### src/rtl/inventory_report_tx_if.sv
// Report-line request/status bundle between the inventory counter and the UART reporter.
interface inventory_report_tx_if;
    logic       start;
    logic [9:0] slot_sel;
    logic [3:0] slot_cnt;
    logic [7:0] total;
    logic       busy;
    logic       done;
    logic       txd;

    // Requester side: issues start and the report fields, observes status and the serial line.
    modport master (
        output start, slot_sel, slot_cnt, total,
        input  busy, done, txd
    );

    // Reporter side: consumes the request, drives status and the serial line.
    modport slave (
        input  start, slot_sel, slot_cnt, total,
        output busy, done, txd
    );
endinterface

### src/rtl/inventory_report_tx.sv
// UART reporter: latches slot/count/total on start and sends
// "S<slot>=<cnt> T<tens><ones>\r\n" as 8N1, LSB first.
module inventory_report_tx #(
    parameter int unsigned BAUD_DIV = 5208
) (
    input  logic                 clk,
    input  logic                 rst,
    inventory_report_tx_if.slave bus
);

    localparam int unsigned BAUD_W    = 16;
    localparam int unsigned BYTE_W    = 4;
    localparam int unsigned BIT_W     = 3;
    localparam int unsigned N_BYTES   = 10;
    localparam int unsigned N_SLOTS   = 10;
    localparam logic [BAUD_W-1:0] BAUD_LAST = BAUD_W'(BAUD_DIV - 1);
    localparam logic [BYTE_W-1:0] BYTE_LAST = BYTE_W'(N_BYTES - 1);
    localparam logic [BIT_W-1:0]  BIT_LAST  = BIT_W'(7);

    localparam logic [7:0] CH_S     = 8'h53;
    localparam logic [7:0] CH_DASH  = 8'h2D;
    localparam logic [7:0] CH_EQ    = 8'h3D;
    localparam logic [7:0] CH_QUERY = 8'h3F;
    localparam logic [7:0] CH_SPACE = 8'h20;
    localparam logic [7:0] CH_T     = 8'h54;
    localparam logic [7:0] CH_CR    = 8'h0D;
    localparam logic [7:0] CH_LF    = 8'h0A;
    localparam logic [7:0] CH_ZERO  = 8'h30;

    typedef enum logic [1:0] {
        S_IDLE,
        S_START,
        S_DATA,
        S_STOP
    } state_e;

    state_e                   state_q, state_d;
    logic [BAUD_W-1:0]        baud_q, baud_d;
    logic [BIT_W-1:0]         bit_q, bit_d;
    logic [BYTE_W-1:0]        byte_q, byte_d;
    logic [N_BYTES-1:0][7:0]  line_q, line_d;
    logic                     txd_q, txd_d;
    logic                     busy_q, busy_d;
    logic                     done_q, done_d;

    logic [N_BYTES-1:0][7:0]  enc_line;
    logic [7:0]               slot_char;
    logic [7:0]               cnt_char;
    logic [7:0]               tens_char;
    logic [7:0]               ones_char;
    logic [7:0]               tens_v;
    logic [7:0]               ones_v;
    logic [7:0]               cur_byte;
    logic [BIT_W-1:0]         next_bit;
    logic                     bit_end;

    // Encode the live inputs into the ASCII line; captured only on accept.
    always_comb begin
        slot_char = CH_DASH;
        if ($countones(bus.slot_sel) == 1) begin
            for (int k = 0; k < int'(N_SLOTS); k++) begin
                if (bus.slot_sel[k]) begin
                    slot_char = CH_ZERO + 8'(k);
                end
            end
        end

        cnt_char = (bus.slot_cnt > 4'd9) ? CH_QUERY : (CH_ZERO + {4'h0, bus.slot_cnt});

        tens_v    = bus.total / 8'd10;
        ones_v    = bus.total - (tens_v * 8'd10);
        tens_char = CH_ZERO + tens_v;
        ones_char = CH_ZERO + ones_v;
        if (bus.total > 8'd99) begin
            tens_char = CH_QUERY;
            ones_char = CH_QUERY;
        end

        enc_line = {CH_LF, CH_CR, ones_char, tens_char, CH_T, CH_SPACE,
                    cnt_char, CH_EQ, slot_char, CH_S};
    end

    assign cur_byte = line_q[byte_q];
    assign next_bit = bit_q + BIT_W'(1);
    assign bit_end  = (baud_q == BAUD_LAST);

    // Frame sequencing: next state, counters and registered line outputs.
    always_comb begin
        state_d = state_q;
        baud_d  = baud_q;
        bit_d   = bit_q;
        byte_d  = byte_q;
        line_d  = line_q;
        txd_d   = txd_q;
        busy_d  = busy_q;
        done_d  = 1'b0;

        if (state_q != S_IDLE) begin
            baud_d = bit_end ? '0 : (baud_q + BAUD_W'(1));
        end

        case (state_q)
            S_IDLE: begin
                baud_d = '0;
                bit_d  = '0;
                byte_d = '0;
                txd_d  = 1'b1;
                busy_d = 1'b0;
                if (bus.start) begin
                    state_d = S_START;
                    line_d  = enc_line;
                    txd_d   = 1'b0;
                    busy_d  = 1'b1;
                end
            end
            S_START: begin
                if (bit_end) begin
                    state_d = S_DATA;
                    bit_d   = '0;
                    txd_d   = cur_byte[0];
                end
            end
            S_DATA: begin
                if (bit_end) begin
                    if (bit_q == BIT_LAST) begin
                        state_d = S_STOP;
                        txd_d   = 1'b1;
                    end else begin
                        bit_d = next_bit;
                        txd_d = cur_byte[next_bit];
                    end
                end
            end
            S_STOP: begin
                if (bit_end) begin
                    if (byte_q == BYTE_LAST) begin
                        state_d = S_IDLE;
                        byte_d  = '0;
                        busy_d  = 1'b0;
                        done_d  = 1'b1;
                        txd_d   = 1'b1;
                    end else begin
                        state_d = S_START;
                        byte_d  = byte_q + BYTE_W'(1);
                        txd_d   = 1'b0;
                    end
                end
            end
            default: begin
                state_d = S_IDLE;
            end
        endcase
    end

    // State and output registers with synchronous reset; reset aborts any frame.
    always_ff @(posedge clk) begin
        if (rst) begin
            state_q <= S_IDLE;
            baud_q  <= '0;
            bit_q   <= '0;
            byte_q  <= '0;
            line_q  <= '0;
            txd_q   <= 1'b1;
            busy_q  <= 1'b0;
            done_q  <= 1'b0;
        end else begin
            state_q <= state_d;
            baud_q  <= baud_d;
            bit_q   <= bit_d;
            byte_q  <= byte_d;
            line_q  <= line_d;
            txd_q   <= txd_d;
            busy_q  <= busy_d;
            done_q  <= done_d;
        end
    end

    assign bus.txd  = txd_q;
    assign bus.busy = busy_q;
    assign bus.done = done_q;

endmodule
### src/flat_wrapper.sv
// flat-port wrapper written by rule: the top's interface ports become plain ports
module inventory_report_tx_flat 
#(
    parameter int unsigned BAUD_DIV = 5208
)
  (clk, rst, bus_start, bus_slot_sel, bus_slot_cnt, bus_total, bus_busy, bus_done, bus_txd);
  inventory_report_tx_if bus_i ();
  input  logic clk;
  input  logic rst;
  input wire logic [$bits(bus_i.start)-1:0] bus_start;
  input wire logic [$bits(bus_i.slot_sel)-1:0] bus_slot_sel;
  input wire logic [$bits(bus_i.slot_cnt)-1:0] bus_slot_cnt;
  input wire logic [$bits(bus_i.total)-1:0] bus_total;
  output wire logic [$bits(bus_i.busy)-1:0] bus_busy;
  output wire logic [$bits(bus_i.done)-1:0] bus_done;
  output wire logic [$bits(bus_i.txd)-1:0] bus_txd;
  assign bus_i.start = bus_start;
  assign bus_i.slot_sel = bus_slot_sel;
  assign bus_i.slot_cnt = bus_slot_cnt;
  assign bus_i.total = bus_total;
  assign bus_busy = bus_i.busy;
  assign bus_done = bus_i.done;
  assign bus_txd = bus_i.txd;
  inventory_report_tx #(.BAUD_DIV(BAUD_DIV)) u_core (.clk(clk), .rst(rst), .bus(bus_i));
endmodule
### config.mk
export PLATFORM = asap7
export DESIGN_NAME = inventory_report_tx_flat
export DESIGN_NICKNAME = d
export VERILOG_FILES = /design/src/rtl/inventory_report_tx_if.sv /design/src/rtl/inventory_report_tx.sv /design/src/flat_wrapper.sv
export SDC_FILE = /design/constraint.sdc
export NUM_CORES = 1
export LEC_CHECK = 0
export BUFFER_PORTS_ARGS = -buffer_cell BUFx4_ASAP7_75t_R
export CAP_MARGIN = 20
export CORE_ASPECT_RATIO = 1.4
export CORE_MARGIN = 1
export CORE_UTILIZATION = 50
export CORNER = BC
export DETAILED_ROUTE_END_ITERATION = 7
export GPL_TIMING_DRIVEN = 0
export PLACE_DENSITY = 0.78
export RECOVER_POWER = 50
export SYNTH_ARGS = -nofsm -noshare
export SYNTH_HDL_FRONTEND = slang
export SYNTH_SLANG_ARGS = --single-unit
### constraint.sdc
# times in ps, capacitances in fF
create_clock -name clk -period 371 [get_ports clk]
set_input_delay 37.1 -clock clk [delete_from_list [all_inputs] [get_ports clk]]
set_output_delay 37.1 -clock clk [all_outputs]
set_load 2 [all_outputs]
======== Word level (Yosys, flattened, before mapping) ========
Index checks and enable logic that the tools add are counted.
cells by class
  $mul .................................... 1
  divide/modulo/power cells ............... 1
  reduce and logical (&&, ||, !) cells .... 12
  muxes and demuxes ....................... 44
  add/subtract/negate cells ............... 16
  equality and inequality tests ........... 14
  bitwise logic cells ..................... 2
  order comparisons ....................... 4
operator list
  cell                                                    count
  adder 32 bit                                            4
  2-to-1 mux 5 bit                                        10
  2-to-1 mux 8 bit                                        5
  binary-select mux 8 bit (select 4 bit)                  1
  == test 32 x 2 -> 1 bit (second input constant)         1
  adder 16 x 1 -> 16 bit (second input constant)          1
  adder 6 x 8 -> 8 bit (first input constant)             2
  == test 16 x 13 -> 1 bit (second input constant)        1
  2-to-1 mux 16 bit                                       1
  2-to-1 mux 1 bit                                        11
  adder 1 x 1 -> 2 bit                                    5
  2-to-1 mux 2 bit                                        5
  inequality test 2 x 1 -> 1 bit (second input constant)  5
  2-to-1 mux 3 bit                                        3
  one-hot mux 3 bit (3 select lines)                      1
  divider 8 x 4 -> 8 bit (second input constant)          1
  > comparator 8 x 7 -> 1 bit (second input constant)     1
  multiplier 8 x 3 -> 7 bit (second input constant)       1
  2-to-1 mux 4 bit                                        2
  one-hot mux 2 bit (4 select lines)                      1
  one-hot mux 4 bit (2 select lines)                      1
  subtractor 8 bit                                        1
  adder 6 x 4 -> 7 bit (first input constant)             1
  AND reduction 3 bit                                     2
  22 further kinds                                        27
storage, ports and cells
  output and inout port bits .............. 3
  word-level logic and storage cells ...... 110
  input port bits ......................... 25
  register bits ........................... 65

======== Depth between registers and ports, before layout ========
Gate-level depths: netlist of the first run.
  depth after elaboration ................. 11
  gate-level depth with buffers ........... 8
  mapped depth without buffers ............ 7

======== Worst setup path before layout of the first run ========
Ideal clock, no wire load.
  kind .................................... reg-to-reg
  start ................................... register u_core.baud_q[0]
  end ..................................... register u_core.baud_q[15]
  clock period less this slack ............ 273.5 ps
  required time ........................... 356.1 ps
  library setup time ...................... 14.9 ps
  stages on the path, launching flop included .. 8
  path slack .............................. 97.5 ps
  arrival time ............................ 258.6 ps
  path buffers ............................ 0
  path through ............................ DFFHQNx1 > OR4x1 > OR4x1 > OR4x1 > OR4x1 > OR3x1 > XOR2x2 > AND2x4
on the way
  word-level cells in the longest chain between the ends .. 2
  elaborated cells between the ends (all ways) .. 3
  classes of those cells .................. add/sub: 1; eq/ne: 1; mux: 1
RTL lines
  element                                                             line                                                  source
  start: declaration                                                  inventory_report_tx.sv:38                             logic [BAUD_W-1:0] baud_q, baud_d;
  start signal: assignment                                            inventory_report_tx.sv:168                            baud_q <= baud_d;
  adder 16 x 1 -> 16 bit or == test 16 x 13 -> 1 bit (tied branches)  inventory_report_tx.sv:99, inventory_report_tx.sv:85
  2-to-1 mux 16 bit *                                                 inventory_report_tx.sv:99                             baud_d = bit_end ? '0 : (baud_q + BAUD_W'(1));
Every way passes the cells marked *; elsewhere a longest branch is shown, timed or not.
A chain may end at the register's enable or synchronous reset.

======== Worst setup path after layout of the first run ========
Ends and elaborated chain as after synthesis.

==> results of run 1 <==
[critical path, cell delays in order (launching register included)]
cell and delay [ps]:
DFFHQNx1 51, OR4x1 39, OR4x1 41, OR4x1 40, OR4x1 38, OR3x1 27
XOR2x2 26, AND2x4 13
[Yosys cell counts]
library cell  count
AOI22x1           2
AND4x1            6
MAJx2             1
AO222x2           2
NOR2x1           13
XOR2x2            5
AO22x1            2
AND2x2           19
AOI211x1          4
OR3x1            24
AND3x1           30
XNOR2x2          10
OA211x2          19
OA21x2           21
OR2x2             5
AO21x1           25
AOI221x1          3
OA31x2            3
NOR3x1            3
OA22x2            1
INVx1            56
AO31x2            1
BUFx2            25
AND5x1            2
AOI21x1          11
NAND2x1          30
DFFHQNx1         46
OA33x2            2
AO221x1           9
AND2x4            1
AO32x1            3
OR4x1            11
OR5x1             5
OAI21x1           9
[layout make-up]
cell class	count	area [um2]	share of cell area
buffer	25	1.82	0.0337
sequential	46	13.4	0.248
clock inverter	1	0.0729	0.00135
tap	84	2.45	0.0453
timing repair buffer	24	2.45	0.0453
multi-input combinational	282	30.4	0.562
inverter	56	2.45	0.0453
clock buffer	7	1.02	0.0189
[per-stage QoR]
stage	utilization	setup WS, ps	instance area [um2]
finish	0.581	87.4	54.1
global route	0.581	81.4	54.1
CTS	0.581	87.6	54.1
detailed placement	0.569	85.0	53.0
global placement	0.569	87.9	53.0
floorplan	-	97.5	48.1
[state kept, by name, indices dropped and copies added (netlist names)]
name	cells
u_core.line_q	18
u_core.state_q	2
u_core.bus.done	1
u_core.bus.txd	1
u_core.baud_q	16
u_core.bus.busy	1
u_core.bit_q	3
u_core.byte_q	4
[kinds of logic (layout without fill, tap and decap cells)]
family                     Yosys count  after routing  synth area share
and+or+nand+nor                    149            149             0.286
AOI/OAI and AO/OA                  117            117             0.293
buffers and inverters               81            113            0.0889
DFF                                 46             46             0.279
xor gates and xnor gates            15             15            0.0500
adders and majority gates            1              1           0.00273
[layer usage]
layer | GRT usage | wire (um) | up-vias
M1 | - | - | 1511
M2 | 0.138 | 299 | 1947
M3 | 0.192 | 502 | 138
M4 | 0.0173 | 41 | 21
M5 | 0.0211 | 21 | 0
M6 | 0 | 0 | 0
M7 | 0 | 0 | -
[worst paths after layout]
kind | from | to | depth (start not counted)
hold reg to reg | u_core.line_q[11]$_SDFFE_PP0P_ | u_core.line_q[11]$_SDFFE_PP0P_ | 1
setup reg to reg | u_core.baud_q[0]$_SDFFE_PP0P_ | u_core.baud_q[15]$_SDFFE_PP0P_ | 7
hold / removal | rst | u_core.state_q[1]$_SDFFE_PP0P_ | 3
setup / recovery | u_core.baud_q[0]$_SDFFE_PP0P_ | u_core.baud_q[15]$_SDFFE_PP0P_ | 7
[report_power, final]
group	leakage, uW	internal [uW]	switching [uW]
clock	0.000930	73.0	62.8
combinational	0.0247	52.5	49.6
sequential	0.00747	196	5.60
==> summary.txt, run 1 <==
Logic synthesis
  – Post-Syn Nets: 434
  – Syn Area/Cell: 0.118 um2
  – Most area-consuming cells after synthesis: DFFHQNx1 (28%), AND3x1 (5.5%), NAND2x1 (5.5%)
  – Warnings, synthesis: 1
  – Area leader, netlist: DFFHQNx1
  – Register area share after synthesis: 0.279
  – Post-Syn Instances: 409
  – Post-synthesis cell type count: 34
  – Synth top area share: 0.279
  – #FFs+latches synth: 46
  – Mapped cell area: approximately 48 um2

STA
  – Worst-margin pin slew: about 52 ps
  – Final setup viols: 0
  – Min cycle time layout: about 280 ps
  – Slew margin rel.: 0.837
  – Setup TNS: 0 ps
  – Final hold slack: ~17 ps
  – RSZ-0062 raised after global routing: no
  – Achievable Freq: ~3.5 GHz
  – Setup Skew: 2.96 ps
  – Final worst path period share: 0.764
  – Max-slew violations: 0
  – Final hold violations: 0

GRT
  – Total gr overflow: 0
  – Tot GR Track Use: 0.0773
  – Global-route wire length before repair: around 1.5 mm
  – Vias in the first global route: roughly 3,400
  – Pin count of the biggest net entering global routing: 15

Worst hold path
  – Hold Path Class: in2reg

Worst setup path
  – Reg2Reg Setup Slack: ~87 ps
  – Crit end category: flip-flop
  – Critical Path AT: around 320 ps
  – Crit Path Class: reg2reg
  – CP Launch Type: flip-flop
  – CP Max Fanout: 5
  – Worst Path Required: 408 ps

Pwr
  – LEAKAGE: between 0.03 and 0.04 uW
  – Power per standard cell area: between 8000 and 9000 nW/um2
  – Post-layout power: ~440 uW
  – Max IR drop VDD: 3330 uV

Floorplan
  – Rows: 42
  – DIE WIDTH: ~10 um
  – Core Box Area: just over 90 um2
  – Die area: about 140 um2
  – Number of placed I/O pins: 28
  – Effective utilization at floorplan: 0.516
  – Die height: between 10 and 15 um

Placed design
  – RD Place Congestion: between 0.5 and 0.6
  – Port bufs: 24
  – Cells after DPL: slightly above 500
  – HPWL Detailed: 696 um

Final layout
  – Area growth from synthesis to layout: 12.5%
  – Commonest non-fill, non-tap cells in the layout: INVx1 (56), DFFHQNx1 (46), NAND2x1 (30), AND3x1 (30), BUFx4 (29)
  – ANT cells: 0
  – # fillers: 520
  – Most common cell after layout, fill and taps aside: INVx1
  – Layout cell share with drive strength beyond 1: 0.333
  – Non-filler cells in the finished layout: 525
  – Layout Nets: around 470

Outcome
  – Status: finished clean

Drt
  – DRC viols: 0
  – DR WL/cell: around 1.6 um
  – Routed via count: around 3,600
  – Vias per cell: ~7
  – 1st-iter DRT viols: 94
  – ANT nets after route: 0
  – Routed wire length: roughly 860 um
  – DRT Pass-1 Iters: 4

Flow run
  – Max Cap Violations: 0

Clock tree
  – Clock Latency Late Sink: 43 ps
  – Inserted Clock Buffers: 5
  – TritonCTS clock tree: built
  – Clock root buffer: BUFx4
  – Clock H-tree levels: 2
  – Post-CTS Hold Buffers: 0
  – Clk buf depth: 2
  – # clock sinks: between 40 and 50
  – Clock-pin slew on the worst setup and hold paths: around 20 ps
  – PostCTS Resize Cnt: 0
  – Number of post-CTS setup repair buffers: 0
No activity file was read; power rests on OpenSTA's default activity.
==> run 2, diff against run 1 <==
PLACE_DENSITY = 0.81   (was 0.78)
clock period = 250 ps   (was 371 ps; I/O delays follow)
==> summary.txt, run 2 (same netlist as run 1, synthesis figures left out) <==
GRT
  – Tot GR Track Use: 0.0771 (was 0.0773)
  – Total gr overflow: 0 (unchanged)
  – Pin count of the biggest net entering global routing: 16 (was 15)
  – Vias in the first global route: 3,508 (was 3,407)
  – Global-route wire length before repair: 1.46 mm (was 1.45 mm)

Final layout
  – Layout Nets: 472 (was 465)
  – Largest Register: u_core.line_q (unchanged)
  – Layout cell share with drive strength beyond 1: 0.346 (was 0.333)
  – Largest regs: u_core.line_q (18), u_core.baud_q (16), u_core.byte_q (4) (unchanged)
  – Final Util: 0.586 (was 0.581)
  – Largest register FFs: 18 (unchanged)
  – Area growth from synthesis to layout: 13.6% (was 12.5%)
  – ANT cells: 0 (unchanged)
  – Commonest non-fill, non-tap cells in the layout: INVx1 (56), DFFHQNx1 (46), NAND2x1 (30), AND3x1 (30), BUFx4 (29) (unchanged)
  – Most common cell after layout, fill and taps aside: INVx1 (unchanged)

Floorplan
  – Effective utilization at floorplan: 0.516 (unchanged)
  – Core Box Area: 93.1 um2 (unchanged)
  – Rows: 42 (unchanged)
  – DIE WIDTH: 10.3 um (unchanged)
  – Die area: 140 um2 (unchanged)
  – Die height: 13.6 um (unchanged)
  – Number of placed I/O pins: 28 (unchanged)

Pwr
  – Sw Pwr: 181 uW (was 118 uW)
  – LEAKAGE: 0.0341 uW (was 0.0331 uW)
  – Power per standard cell area: 11,500 nW/um2 (was 8120 nW/um2)
  – Clock power frac: 0.286 (was 0.309)
  – Sw Ratio: 0.287 (was 0.269)
  – Sequential share of power: 0.472 (was 0.458)
  – Internal power: 450 uW (was 321 uW)
  – Combinational share of power: 0.242 (was 0.233)
  – Max IR drop VDD: 3710 uV (was 3330 uV)

Worst setup path
  – Reg2Reg Setup Slack: 6 ps (was 87 ps)
  – Critical Path AT: 280 ps (was 320 ps)
  – CP Max Fanout: 5 (unchanged)
  – Worst Path Required: 286 ps (was 408 ps)
  – Crit end category: flip-flop (unchanged)
  – Worst reg2reg path endpoint: u_core.baud_q[15]$_SDFFE_PP0P_ (unchanged)
  – Crit Path Class: reg2reg (unchanged)
  – CP Launch Point: u_core.baud_q[1]$_SDFFE_PP0P_ (was u_core.baud_q[0]$_SDFFE_PP0P_)
  – Worst r2r src: u_core.baud_q[1]$_SDFFE_PP0P_ (was u_core.baud_q[0]$_SDFFE_PP0P_)
  – Setup crit end: u_core.baud_q[15]$_SDFFE_PP0P_ (unchanged)
  – CP Launch Type: flip-flop (unchanged)
  – Reg2Reg Depth: 7 (unchanged)

STA
  – Final hold slack: 3.97 ps (was 16.8 ps)
  – Achievable Freq: 4.10 GHz (was 3.53 GHz)
  – Final worst path period share: 0.975 (was 0.764)
  – Worst-margin pin slew: 52.4 ps (was 52.2 ps)
  – Final setup viols: 0 (unchanged)
  – RSZ-0062 raised after global routing: no (unchanged)
  – Max-slew violations: 0 (unchanged)
  – Min cycle time layout: 244 ps (was 284 ps)
  – Slew margin rel.: 0.836 (was 0.837)
  – Final hold violations: 0 (unchanged)
  – Setup Skew: 3.15 ps (was 2.96 ps)

Placed design
  – HPWL Detailed: 680 um (was 696 um)
  – RD Place Congestion: 0.577 (was 0.566)
  – Port bufs: 24 (unchanged)

Drt
  – Routed via count: 3,633 (was 3,617)
  – 1st-iter DRT viols: 66 (was 94)
  – Vias per cell: 6.83 (was 6.89)
  – DRT Pass-1 Iters: 4 (unchanged)
  – DRC viols: 0 (unchanged)
  – Routed wire length: 858 um (was 864 um)
  – ANT nets after route: 0 (unchanged)
  – DR WL/cell: 1.61 um (was 1.65 um)

Clock tree
  – Post-CTS Hold Buffers: 0 (unchanged)
  – # clock sinks: 46 (unchanged)
  – Inserted Clock Buffers: 5 (unchanged)
  – Clock H-tree levels: 2 (unchanged)
  – Clock Latency Late Sink: 44 ps (was 43 ps)
  – Clk buf depth: 2 (unchanged)
  – Clock-pin slew on the worst setup and hold paths: 21 ps (was 20 ps)
  – TritonCTS clock tree: built (unchanged)
  – Clock root buffer: BUFx4 (unchanged)

Outcome
  – Status: finished clean (unchanged)

Worst hold path
  – Hold Path Class: in2reg (unchanged)

Flow run
  – Max Cap Violations: 0 (unchanged)
==> run 2: cell count changes in the layout (fill, tap and decap cells not counted), sizes merged <==
cell,delta
BUF,+6
INV,+1
==> run 2: cell type report <==
cell class / count / area [um2]
fillers: 507 / 38.5
clock inverters: 2 / 0.190
inverters: 56 / 2.45
flip-flops and latches: 46 / 13.4
well taps: 84 / 2.45
repair buffers: 31 / 3.05
clock buffers: 6 / 0.744
plain buffers: 25 / 1.90
multi-input cells: 282 / 30.4
==> run 2: what timing repair did <==
action                     CTS  global route
setup buffers                6             1
pin swaps                    4             2
gates resized for setup      1             2
setup endpoints to repair    3             2
==> run 2: how the worst min path moves through the flow <==
| stage | start | endpoint | slack [ps] | cells past startpoint |
|---|---|---|---|---|
| 2_1_floorplan | bus_slot_cnt[3] | u_core.line_q[27]$_SDFFE_PP0P_ | 36 | 1 |
| 3_3_place_gp | u_core.line_q[11]$_SDFFE_PP0P_ | u_core.line_q[11]$_SDFFE_PP0P_ | 40 | 1 |
| 3_5_place_dp | u_core.line_q[59]$_SDFFE_PP0P_ | u_core.line_q[59]$_SDFFE_PP0P_ | 41 | 1 |
| 4_1_cts | rst | u_core.state_q[1]$_SDFFE_PP0P_ | 3 | 3 |
| 5_1_grt | rst | u_core.state_q[1]$_SDFFE_PP0P_ | 4 | 3 |
| 6_report | rst | u_core.state_q[1]$_SDFFE_PP0P_ | 4 | 3 |
==> run 2: power by group through the flow <==
stage	combinational, uW	sequential, uW	clock, uW
2_1_floorplan	121	308	0
3_3_place_gp	149	309	0
3_5_place_dp	151	309	0
4_1_cts	153	298	182
5_1_grt	159	298	190
6_report	153	298	180
==> run 2: routing by layer <==
metal	global-route usage	routed length, um	up-vias	part of all wire
M7	0	0	-	0
M6	0	0	0	0
M5	0.0223	20	0	0.023
M4	0.0162	42	14	0.049
M3	0.189	493	131	0.57
M2	0.141	301	1963	0.35
M1	-	-	1525	-
==> run 2: worst max-delay path, cell delays in order (launching register included) <==
cell      delay [ps]
DFFHQNx1          42
OR4x1             31
OR4x1             29
OR4x1             34
OR4x1             35
OR3x1             26
XOR2x2            26
AND2x4            13
==> run 2: through the flow <==
stage | instances | instance area [um2] | total power [uW] | setup TNS (ps) | setup slack, ps
global route | 532 | 54.6 | 647 | 0 | 2.65
floorplan | 409 | 48.1 | 429 | -19.7 | -18.2
detailed placement | 517 | 53.0 | 460 | -48.4 | -30.7
global placement | 517 | 53.0 | 458 | -43.9 | -29.7
finish | 532 | 54.6 | 630 | 0 | 6.36
CTS | 531 | 54.4 | 633 | 0 | 2.02
==> run 3, diff against run 2 <==
CORE_UTILIZATION = 55   (was 50)
PLACE_DENSITY = 0.87   (was 0.81)
==> summary.txt, run 3 (same netlist as run 1, synthesis figures left out) <==
Placed design
  – Placed inst area: 52.9 um2 (was 53.0 um2)
  – HPWL Detailed: 680 um (about the same)
  – RD Place Congestion: 0.567 (was 0.577)
  – Placement Setup Slack: -30.1 ps (was -30.7 ps)
  – Cells after DPL: 513 (was 517)
  – Port bufs: 24 (unchanged)

Final layout
  – Final Util: 0.648 (was 0.586)
  – Non-filler cells in the finished layout: 528 (was 532)
  – Final non-filler cell area: 54.8 um2 (was 54.6 um2)
  – Area growth from synthesis to layout: 14.0% (was 13.6%)
  – Layout Nets: 472 (unchanged)
  – Layout cell share with drive strength beyond 1: 0.346 (unchanged)
  – # fillers: 453 (was 507)
  – Largest regs: u_core.line_q (18), u_core.baud_q (16), u_core.byte_q (4) (unchanged)
  – Commonest non-fill, non-tap cells in the layout: INVx1 (56), DFFHQNx1 (46), NAND2x1 (30), AND3x1 (30), BUFx4 (29) (unchanged)
  – Most common cell after layout, fill and taps aside: INVx1 (unchanged)
  – Largest Register: u_core.line_q (unchanged)
  – Multi-input gate area: 30.4 um2 (unchanged)
  – Storage element area: 13.4 um2 (unchanged)
  – Largest register FFs: 18 (unchanged)
  – ANT cells: 0 (unchanged)

Drt
  – DR WL/cell: 1.61 um (about the same)
  – M3 wire length: 495 um (was 493 um)
  – Routed M2 length: 288 um (was 301 um)
  – 1st-iter DRT viols: 81 (was 66)
  – ANT nets after route: 0 (unchanged)
  – DRC viols: 0 (unchanged)
  – DRT Pass-1 Iters: 4 (unchanged)
  – WL M4: 45 um (was 42 um)
  – Routed wire length: 851 um (was 858 um)
  – Routed via count: 3,621 (was 3,633)
  – Vias per cell: 6.86 (was 6.83)

Floorplan
  – Die area: 129 um2 (was 140 um2)
  – Core Box Area: 84.6 um2 (was 93.1 um2)
  – Die height: 13.1 um (was 13.6 um)
  – Effective utilization at floorplan: 0.568 (was 0.516)
  – DIE WIDTH: 9.90 um (was 10.3 um)
  – Rows: 40 (was 42)
  – Number of placed I/O pins: 28 (unchanged)

STA
  – Slew margin rel.: 0.842 (was 0.836)
  – Worst-margin pin slew: 50.6 ps (was 52.4 ps)
  – Min cycle time layout: 244 ps (about the same)
  – Final setup viols: 0 (unchanged)
  – Setup Skew: 2.97 ps (was 3.15 ps)
  – Achievable Freq: 4.10 GHz (about the same)
  – Final hold violations: 0 (unchanged)
  – Final worst path period share: 0.976 (was 0.975)
  – RSZ-0062 raised after global routing: no (unchanged)
  – Max-slew violations: 0 (unchanged)
  – Final setup margin: 6.12 ps (was 6.36 ps)

Flow run
  – Max Cap Violations: 0 (unchanged)

Worst setup path
  – Worst Path Required: 287 ps (was 286 ps)
  – Worst reg2reg path endpoint: u_core.baud_q[15]$_SDFFE_PP0P_ (unchanged)
  – CP Max Fanout: 5 (unchanged)
  – Worst r2r src: u_core.baud_q[1]$_SDFFE_PP0P_ (unchanged)
  – Reg2Reg Depth: 7 (unchanged)
  – Reg2Reg Setup Slack: 6 ps (about the same)
  – Crit Path Class: reg2reg (unchanged)
  – Critical Path AT: 281 ps (was 280 ps)
  – Crit end category: flip-flop (unchanged)
  – CP Launch Type: flip-flop (unchanged)

Clock tree
  – Inserted Clock Buffers: 5 (unchanged)
  – # clock sinks: 46 (unchanged)
  – Post-CTS Hold Buffers: 0 (unchanged)
  – Clock-pin slew on the worst setup and hold paths: 21 ps (about the same)
  – Clock H-tree levels: 2 (unchanged)
  – Clock Latency Late Sink: 43 ps (was 44 ps)
  – Clock root buffer: BUFx4 (unchanged)
  – TritonCTS clock tree: built (unchanged)
  – Clk buf depth: 2 (unchanged)

GRT
  – Global-route wire length before repair: 1.43 mm (was 1.46 mm)
  – Total gr overflow: 0 (unchanged)
  – Vias in the first global route: 3,528 (was 3,508)
  – Tot GR Track Use: 0.0825 (was 0.0771)
  – Pin count of the biggest net entering global routing: 16 (unchanged)

Worst hold path
  – Hold Path Class: in2reg (unchanged)
  – Hold path endpoint: u_core.state_q[1]$_SDFFE_PP0P_ (unchanged)
  – Hold path depth: 3 (unchanged)
  – Hold_sp: rst (unchanged)

Pwr
  – Max IR drop VDD: 3260 uV (was 3710 uV)
  – LEAKAGE: 0.0341 uW (about the same)
  – Power per standard cell area: 11,900 nW/um2 (was 11,500 nW/um2)

Outcome
  – Status: finished clean (unchanged)
[run 3: repair_timing]
action | CTS | global route
setup endpoints to repair | 2 | 3
pin swaps | 3 | 2
cloned | 0 | 0
setup buffers | 6 | 1
resized for setup | 1 | 1
[run 3: stage by stage]
stage / TNS (ps) / hold slack [ps] / power [uW]
3_5_place_dp: -44.5 / 39.9 / 460
3_3_place_gp: -41.7 / 39.4 / 458
2_1_floorplan: -19.7 / 36.1 / 429
5_1_grt: 0 / 4.52 / 667
6_report: 0 / 4.76 / 653
4_1_cts: 0 / 4.45 / 654
[run 3: final cells by class]
type	count	share of cell area
plain buffers	25	0.0335
well taps	80	0.0426
clock buffers	7	0.0178
repair buffers	31	0.0556
clock inverters	1	0.00586
inverters	56	0.0447
flip-flops and latches	46	0.245
multi-input cells	282	0.555
[run 3: where the power goes]
part	internal, uW	total, uW	switching [uW]
clock network	106	203	96.8
logic	78.6	153	74.0
registers	290	298	7.71
[run 3: how the worst max path moves through the flow]
stage,to,from,depth (start not counted)
6_report,u_core.baud_q[15]$_SDFFE_PP0P_,u_core.baud_q[1]$_SDFFE_PP0P_,7
5_1_grt,u_core.baud_q[15]$_SDFFE_PP0P_,u_core.baud_q[1]$_SDFFE_PP0P_,7
4_1_cts,u_core.baud_q[15]$_SDFFE_PP0P_,u_core.baud_q[3]$_SDFFE_PP0P_,7
3_5_place_dp,u_core.baud_q[15]$_SDFFE_PP0P_,u_core.baud_q[0]$_SDFFE_PP0P_,7
3_3_place_gp,u_core.baud_q[15]$_SDFFE_PP0P_,u_core.baud_q[0]$_SDFFE_PP0P_,7
2_1_floorplan,u_core.baud_q[15]$_SDFFE_PP0P_,u_core.baud_q[0]$_SDFFE_PP0P_,7
[run 3: routing by layer]
metal,track usage,vias to the layer above,share of wire
M1,-,1525,-
M2,0.145,1948,0.34
M3,0.208,128,0.58
M4,0.0179,20,0.053
M5,0.0224,0,0.024
M6,0,0,0
M7,0,-,0
[run 3: critical path, stage by stage, from the launching register on]
cell and delay (ps):
DFFHQNx1 41, OR4x1 38, OR4x1 31, OR4x1 31
OR4x1 31, OR3x1 25, XOR2x2 26, AND2x4 13
